### src/rtl/clap_bpu_pkg.sv
// -----------------------------------------------------------------------------
// clap_bpu_pkg
// Shared types for the branch-predictor update path.
//   BPU_ADDR_WIDTH : width of PC/target fields carried in an update record.
//                    The arbiter's ADDR_WIDTH must not exceed this value.
//   bpu_state_e    : arbiter FSM states (INIT walk / RUN).
//   bpu_upd_t      : one buffered branch-resolution update {pc, tgt, taken}.
// -----------------------------------------------------------------------------
package clap_bpu_pkg;

  localparam int unsigned BPU_ADDR_WIDTH = 32;

  typedef enum logic {
    ST_INIT = 1'b0,
    ST_RUN  = 1'b1
  } bpu_state_e;

  typedef struct packed {
    logic [BPU_ADDR_WIDTH-1:0] pc;
    logic [BPU_ADDR_WIDTH-1:0] tgt;
    logic                      taken;
  } bpu_upd_t;

endpackage

### src/rtl/bpu_upd_fifo.sv
// -----------------------------------------------------------------------------
// bpu_upd_fifo
// Two-push / one-pop FIFO of update records. push0 is the older request; when
// both pushes are active push0 lands ahead of push1. A lone push1 is also
// accepted and takes the next free slot.
// Ports:
//   clk, rst            : clock, asynchronous active-high reset
//   flush               : empty the FIFO on the next edge (contents dropped)
//   push0/push0_rec     : older enqueue request and record
//   push1/push1_rec     : younger enqueue request and record
//   pop                 : dequeue the head this cycle
//   head                : record at the read pointer (valid when !empty)
//   empty               : no entries
//   free_ge2            : at least two free entries
// Parameter FIFO_DEPTH: power of two, >= 2.
// -----------------------------------------------------------------------------
module bpu_upd_fifo
  import clap_bpu_pkg::*;
#(
  parameter int unsigned FIFO_DEPTH = 4
) (
  input  logic     clk,
  input  logic     rst,
  input  logic     flush,
  input  logic     push0,
  input  bpu_upd_t push0_rec,
  input  logic     push1,
  input  bpu_upd_t push1_rec,
  input  logic     pop,
  output bpu_upd_t head,
  output logic     empty,
  output logic     free_ge2
);

  localparam int unsigned IDX_W = $clog2(FIFO_DEPTH);
  // One extra pointer bit: equal pointers mean empty, pointers differing only
  // in the MSB mean full, and the subtraction below yields the occupancy.
  localparam int unsigned PTR_W = IDX_W + 1;

  logic [PTR_W-1:0] wptr_q, wptr_d;
  logic [PTR_W-1:0] rptr_q, rptr_d;
  logic [PTR_W-1:0] used;
  logic [IDX_W-1:0] widx0, widx1;
  logic [1:0]       n_push;
  bpu_upd_t         first_rec;
  bpu_upd_t         mem_q [FIFO_DEPTH];

  assign n_push    = {1'b0, push0} + {1'b0, push1};
  assign first_rec = push0 ? push0_rec : push1_rec;
  assign widx0     = wptr_q[IDX_W-1:0];
  assign widx1     = widx0 + 1'b1;

  assign used      = wptr_q - rptr_q;
  assign empty     = (wptr_q == rptr_q);
  assign free_ge2  = (used <= PTR_W'(FIFO_DEPTH - 2));
  assign head      = mem_q[rptr_q[IDX_W-1:0]];

  always_comb begin
    // NOTE: every signal gets a default first so no path leaves it unassigned
    // and no latch is inferred.
    wptr_d = wptr_q + PTR_W'(n_push);
    rptr_d = rptr_q + PTR_W'(pop);
    if (flush) begin
      wptr_d = '0;
      rptr_d = '0;
    end
  end

  // NOTE: sequential state uses non-blocking assignments so every flop samples
  // pre-edge values regardless of statement order.
  always_ff @(posedge clk or posedge rst) begin
    if (rst) begin
      wptr_q <= '0;
      rptr_q <= '0;
    end else begin
      wptr_q <= wptr_d;
      rptr_q <= rptr_d;
    end
  end

  // NOTE: the storage array has no reset; the pointers alone define which
  // entries are valid, so clearing the data would only cost reset routing.
  always_ff @(posedge clk) begin
    if (push0 || push1) mem_q[widx0] <= first_rec;
    if (push0 && push1) mem_q[widx1] <= push1_rec;
  end

endmodule

### src/rtl/bpu_update_arb.sv
// -----------------------------------------------------------------------------
// bpu_update_arb
// Arbitrates branch-resolution updates from two pipes onto the predictor
// table's single write port. After reset or clr the whole table is walked and
// zeroed (INIT); afterwards (RUN) updates are buffered and drained one per
// cycle whenever the predictor itself is not using the port (pred_we=0).
// Ports:
//   clk, rst                  : clock, asynchronous active-high reset
//   clr                       : restart the INIT walk, drop buffered updates
//   upd{0,1}_vld/pc/tgt/taken : update requests, pipe0 is older
//   upd_rdy                   : both update slots may be presented
//   pred_we                   : predictor owns the write port this cycle
//   tbl_we/waddr/wslot/wtgt/wtaken : table write port
//   busy                      : INIT walk in progress
// Build option CLAP_BPU_UPD_BYPASS_EN: with the FIFO empty and the port free,
// an update is written in its arrival cycle instead of being buffered.
// ADDR_WIDTH must not exceed clap_bpu_pkg::BPU_ADDR_WIDTH.
// -----------------------------------------------------------------------------
module bpu_update_arb
  import clap_bpu_pkg::*;
#(
  parameter int unsigned ADDR_WIDTH = 32,
  parameter int unsigned HASH_DEPTH = 5,
  parameter int unsigned FIFO_DEPTH = 4
) (
  input  logic                  clk,
  input  logic                  rst,
  input  logic                  clr,
  input  logic                  upd0_vld,
  input  logic [ADDR_WIDTH-1:0] upd0_pc,
  input  logic [ADDR_WIDTH-1:0] upd0_tgt,
  input  logic                  upd0_taken,
  input  logic                  upd1_vld,
  input  logic [ADDR_WIDTH-1:0] upd1_pc,
  input  logic [ADDR_WIDTH-1:0] upd1_tgt,
  input  logic                  upd1_taken,
  output logic                  upd_rdy,
  input  logic                  pred_we,
  output logic                  tbl_we,
  output logic [HASH_DEPTH-1:0] tbl_waddr,
  output logic                  tbl_wslot,
  output logic [ADDR_WIDTH-1:0] tbl_wtgt,
  output logic                  tbl_wtaken,
  output logic                  busy
);

  localparam logic [HASH_DEPTH-1:0] IDX_LAST = '1;

  bpu_state_e            state_q, state_d;
  logic [HASH_DEPTH-1:0] idx_q, idx_d;

  bpu_upd_t rec0, rec1, head, wr_rec;
  logic     fifo_empty, fifo_free_ge2;
  logic     push0, push1, pop;
  logic     acc0, acc1;
  logic     unused_wr_pc;

  assign rec0 = '{pc: BPU_ADDR_WIDTH'(upd0_pc), tgt: BPU_ADDR_WIDTH'(upd0_tgt), taken: upd0_taken};
  assign rec1 = '{pc: BPU_ADDR_WIDTH'(upd1_pc), tgt: BPU_ADDR_WIDTH'(upd1_tgt), taken: upd1_taken};

  assign busy    = (state_q == ST_INIT);
  assign upd_rdy = (state_q == ST_RUN) && fifo_free_ge2;
  assign acc0    = upd0_vld && upd_rdy;
  assign acc1    = upd1_vld && upd_rdy;

  // Only pc[HASH_DEPTH+2:2] reaches the table; the rest of the PC is carried
  // through the record unchanged.
  assign unused_wr_pc = ^wr_rec.pc;

  bpu_upd_fifo #(
    .FIFO_DEPTH (FIFO_DEPTH)
  ) u_fifo (
    .clk       (clk),
    .rst       (rst),
    .flush     (clr),
    .push0     (push0),
    .push0_rec (rec0),
    .push1     (push1),
    .push1_rec (rec1),
    .pop       (pop),
    .head      (head),
    .empty     (fifo_empty),
    .free_ge2  (fifo_free_ge2)
  );

  // State register.
  always_ff @(posedge clk or posedge rst) begin
    if (rst) begin
      state_q <= ST_INIT;
      idx_q   <= '0;
    end else begin
      state_q <= state_d;
      idx_q   <= idx_d;
    end
  end

  // Next state: the walk index wraps to 0 as the last entry is written, so
  // RUN always starts with idx at 0 and a later clr restarts cleanly.
  always_comb begin
    state_d = state_q;
    idx_d   = idx_q;
    if (clr) begin
      state_d = ST_INIT;
      idx_d   = '0;
    end else if (state_q == ST_INIT) begin
      idx_d = idx_q + 1'b1;
      if (idx_q == IDX_LAST) state_d = ST_RUN;
    end
  end

  // Outputs and FIFO control.
  always_comb begin
    push0      = 1'b0;
    push1      = 1'b0;
    pop        = 1'b0;
    tbl_we     = 1'b0;
    wr_rec     = '0;
    tbl_waddr  = '0;
    tbl_wslot  = 1'b0;
    tbl_wtgt   = '0;
    tbl_wtaken = 1'b0;

    if (state_q == ST_INIT) begin
      tbl_we    = 1'b1;
      tbl_waddr = idx_q;
    end else begin
`ifdef CLAP_BPU_UPD_BYPASS_EN
      if (fifo_empty && !pred_we && !clr && (acc0 || acc1)) begin
        tbl_we = 1'b1;
        wr_rec = acc0 ? rec0 : rec1;
        push1  = acc0 && acc1;
      end else begin
        push0 = acc0;
        push1 = acc1;
      end
`else
      push0 = acc0;
      push1 = acc1;
`endif
      // A pending clr wins over the drain so flushed entries are never written.
      if (!fifo_empty && !pred_we && !clr) begin
        pop    = 1'b1;
        tbl_we = 1'b1;
        wr_rec = head;
      end
      // Fields are forced to zero when idle, keeping unwritten storage off the port.
      tbl_waddr  = wr_rec.pc[HASH_DEPTH+2:3];
      tbl_wslot  = wr_rec.pc[2];
      tbl_wtgt   = ADDR_WIDTH'(wr_rec.tgt);
      tbl_wtaken = wr_rec.taken;
    end

    if (rst) tbl_we = 1'b0;
  end

endmodule
### config.mk
export PLATFORM = asap7
export DESIGN_NAME = bpu_update_arb
export DESIGN_NICKNAME = d
export VERILOG_FILES = /design/src/rtl/clap_bpu_pkg.sv /design/src/rtl/bpu_upd_fifo.sv /design/src/rtl/bpu_update_arb.sv
export SDC_FILE = /design/constraint.sdc
export NUM_CORES = 1
export LEC_CHECK = 0
export ABC_AREA = 1
export BUFFER_PORTS_ARGS = -buffer_cell BUFx2_ASAP7_75t_R
export CAP_MARGIN = 10
export CORE_AREA = 1 1 32.9 20.4
export CORNER = WC
export DETAILED_ROUTE_END_ITERATION = 8
export DIE_AREA = 0 0 33.9 21.4
export SETUP_SLACK_MARGIN = 10.0
export SLEW_MARGIN = 40
export SYNTH_ARGS = -nofsm -noshare
export SYNTH_HDL_FRONTEND = slang
export SYNTH_SLANG_ARGS = --single-unit
### constraint.sdc
# times in ps, capacitances in fF
create_clock -name clk -period 970 [get_ports clk]
set_input_delay 194 -clock clk [delete_from_list [all_inputs] [get_ports clk]]
set_output_delay 194 -clock clk [all_outputs]
set_load 5 [all_outputs]
==> results.md <==
- Top-count cell post-synth: NOR2x1
- DR iter-0 viols: between 200 and 250
- CP max-delay cell: DFFASRHQNx1
- Startpoint class of the critical path: register
- Mapped Cells: 1579
- # rows: 71
- Leading cell types by count after synthesis: NOR2x1, INVx1, NAND2x1
- Worst Path Required: 776 ps
- Worst rel slew slack: 39.8%
- DRT Pass-1 Iters: 4
- PostCTS Resize Cnt: 0
- Global Route Usage Sum: 7.82%
- Layout Skew: 9.99 ps
- Synthesized area per cell: 0.115 sq um
- Slew Viols, Final: 0
- Yosys reg bits: 168
- Hold path depth: 3
- Multi-input logic area: 113 sq um
- CP dominant cell by count: NAND2x1
- Setup TNS: 0 ps
- Fill count: 2834
- Synth Cell Area: 181 sq um
- N_diodes: 0
- Grt ovf: 0
- Peak VDD IR: 0.959 mV
- Final number of setup-violating endpoints: 0
- Worst-skew pair later-pin latency: 118 ps
- Die Width: around 34 microns
- Hold/Removal Path Class: register to register
- Setup Crit Path Kind: register to output pin
- DR vias: 13522
- Post-CTS Setup Repair Bufs: 0
- Yosys warnings: 1
- RSZ-0062 raised after global routing: no
- Antenna Nets Post-Route: 0
- Core ar.: between 600 and 700 sq um
- Die Y: 21.4 microns
- Worst r2r src: u_fifo.rptr_q[1]$_DFF_PP0_
- Reg2reg path depth: 12
- Post-layout min period: 863 ps
- I/O pin total: approximately 180
- Fin worst setup slack: about 110 ps
- Primary FF master, synth: DFFHQNx1
- Die ar.: 725 sq um
- Total Wirelength: 4650 microns
- Area contributors post-synth: DFFHQNx1, NOR2x1, OAI21x1, NAND2x1, NAND3x1
- Largest buffer count on any clock path: 2
- Fin crit share: 88.9%
- Fmax: 1.16 GHz
- Synth top area share: between 20% and 30%
- Pleak: roughly 2.8 uW
- Share of layout cells above drive strength 1: 20.0%
- Post-CTS Hold Buffers: 0
- Reg area: 50.0 sq um
- Largest area contributor in the netlist: DFFHQNx1
- Reg2Reg Setup Slack: 217 ps
- First-pass GRT wire length: between 6000 and 7000 microns
- Drt wl/cell: 2.48 microns
- H-tree levels: 4
- Fin area: approximately 200 sq um
- Outcome: completed
- Largest net degree at the start of global routing: 59
- Asr flop ratio synth: 7.14%
- Power Dens Cells: around 1800 nW/um^2
- Root buffer cell: BUFx8
- Area post-placement: 194 sq um
- Max Cap Viol: 0
- Arrival time worst endpoint: about 670 ps
- Hpwl dp: roughly 3200 microns
- Core Util, Final: 33.3%
- Worst-path cell chain: BUFx6f -> BUFx16f -> NAND2x1 -> NAND2x1 -> OAI21x1 -> NOR2x1 -> BUFx4 -> AO32x1 -> BUFx2
- Num Clock Sinks: 168
- Vias per Instance: 7.23
- CTS tree: built
- Num CTS Buffers: 17
- Hold endpoint: u_fifo.mem_q[2][8]$_DFFE_PP_
- Max incr delay on CP: ~110 ps
- Worst Setup End Kind: output pin
- Area Growth Syn to Fin: 12.1%
- Dpl ws: 186 ps
- Final hold viol count: 0
- Post-synthesis sequential area ratio: 27.6%
- Port Buf Inserts: 125
- Clock slew at reported path FFs: 21 ps
- HP Start: u_fifo.mem_q[2][8]$_DFFE_PP_
- Slew of the pin with the lowest slew margin: 193 ps
- Vias in the first global route: 12321
- # DRC: 0
- Starting Density: 29.7%
- Nets: 1817
- Synth unique cells: 31
- GPL Wtd Cong: around 0.53
- Critical path fanouts, max: between 40 and 50
- R2R Path End: u_fifo.mem_q[1][10]$_DFFE_PP_
==> area by class of cell <==
| type | instances | share of cell area [%] |
|---|---|---|
| Clock buffer | 19 | 2.70 |
| Clock inverter | 13 | 0.682 |
| Inverter | 223 | 4.89 |
| Multi-Input combinational cell | 1074 | 55.4 |
| Sequential cell | 168 | 24.6 |
| Tap cell | 178 | 2.55 |
| Tie cell | 12 | 0.258 |
| Timing Repair Buffer | 184 | 8.89 |
==> critical path, delay by kind of cell (launching register included) <==
family | cells | cell delay [ps]
compound gates | 2 | 96
buf+inv | 4 | 246
flops | 1 | 113
simple gates | 3 | 85
==> cell families after synthesis <==
group	after synthesis	synth area share, %
AND/OR/NAND/NOR	611	33.8
XOR/XNOR	1	0.0965
other	1	0.0241
AO/OA/AOI/OAI	461	28.1
adder cells (fa/ha/maj)	1	0.113
buffers and inverters	336	10.3
flip-flops	168	27.6
==> layout by cell type (no fill, tap or decap), types with 4 or more instances in the layout <==
| cell type | n |
|---|---|
| NOR2x1 | 288 |
| INVx1 | 218 |
| NAND2x1 | 204 |
| OAI21x1 | 174 |
| DFFHQNx1 | 156 |
| BUFx2 | 138 |
| AOI21x1 | 123 |
| OA21x2 | 105 |
| NAND3x1 | 97 |
| AO21x1 | 50 |
| BUFx16f | 22 |
| BUFx6f | 15 |
| DFFASRHQNx1 | 12 |
| TIEHIx1 | 12 |
| INVx4 | 8 |
| AND3x1 | 7 |
| BUFx3 | 7 |
| BUFx5 | 6 |
| AO32x1 | 5 |
| AND2x2 | 5 |
| BUFx12f | 4 |
==> power breakdown <==
part	switching [uW]	internal (uW)	total [uW]	leakage, uW
Sequential	0.270	157	158	0.449
Clock	76.3	100	176	0.139
Combinational	13.7	6.76	22.7	2.23
==> per-stage QoR <==
step	hold WS, ps	cells	total power [uW]
after detailed placement	96.5	1827	185
after global placement	95.6	1811	185
after floorplan	92.4	1590	176
after CTS	97.2	1859	359
final	96.7	1871	357
after global routing	97.4	1871	366
==> worst max path at each step <==
stage	slack (ps)	end	cells past startpoint	start
2_1_floorplan	222	u_fifo.wptr_q[1]$_DFF_PP0_	13	u_fifo.wptr_q[0]$_DFF_PP0_
3_3_place_gp	175	u_fifo.mem_q[0][10]$_DFFE_PP_	11	u_fifo.rptr_q[0]$_DFF_PP0_
3_5_place_dp	186	u_fifo.mem_q[0][5]$_DFFE_PP_	11	u_fifo.rptr_q[1]$_DFF_PP0_
4_1_cts	96	tbl_waddr[2]	9	u_fifo.rptr_q[0]$_DFF_PP0_
5_1_grt	74	tbl_waddr[2]	9	u_fifo.rptr_q[0]$_DFF_PP0_
6_report	107	tbl_waddr[2]	9	u_fifo.rptr_q[0]$_DFF_PP0_
==> routing by layer <==
layer / up-vias / GRT usage [%] / routed length, microns
M7: - / 0 / 0
M5: 2 / 2.32 / 196
M2: 7457 / 19.6 / 1950
M6: 0 / 0 / 0
M3: 770 / 14.3 / 2070
M1: 5186 / - / -
M4: 107 / 1.96 / 427
==> flip-flops by register name, summed over array words and instances (netlist names) <==
| name | count |
|---|---|
| idx_q | 5 |
| u_fifo.mem_q | 156 |
| u_fifo.rptr_q | 3 |
| state_q | 1 |
| u_fifo.wptr_q | 3 |
Power figures use the tool's default switching activity.
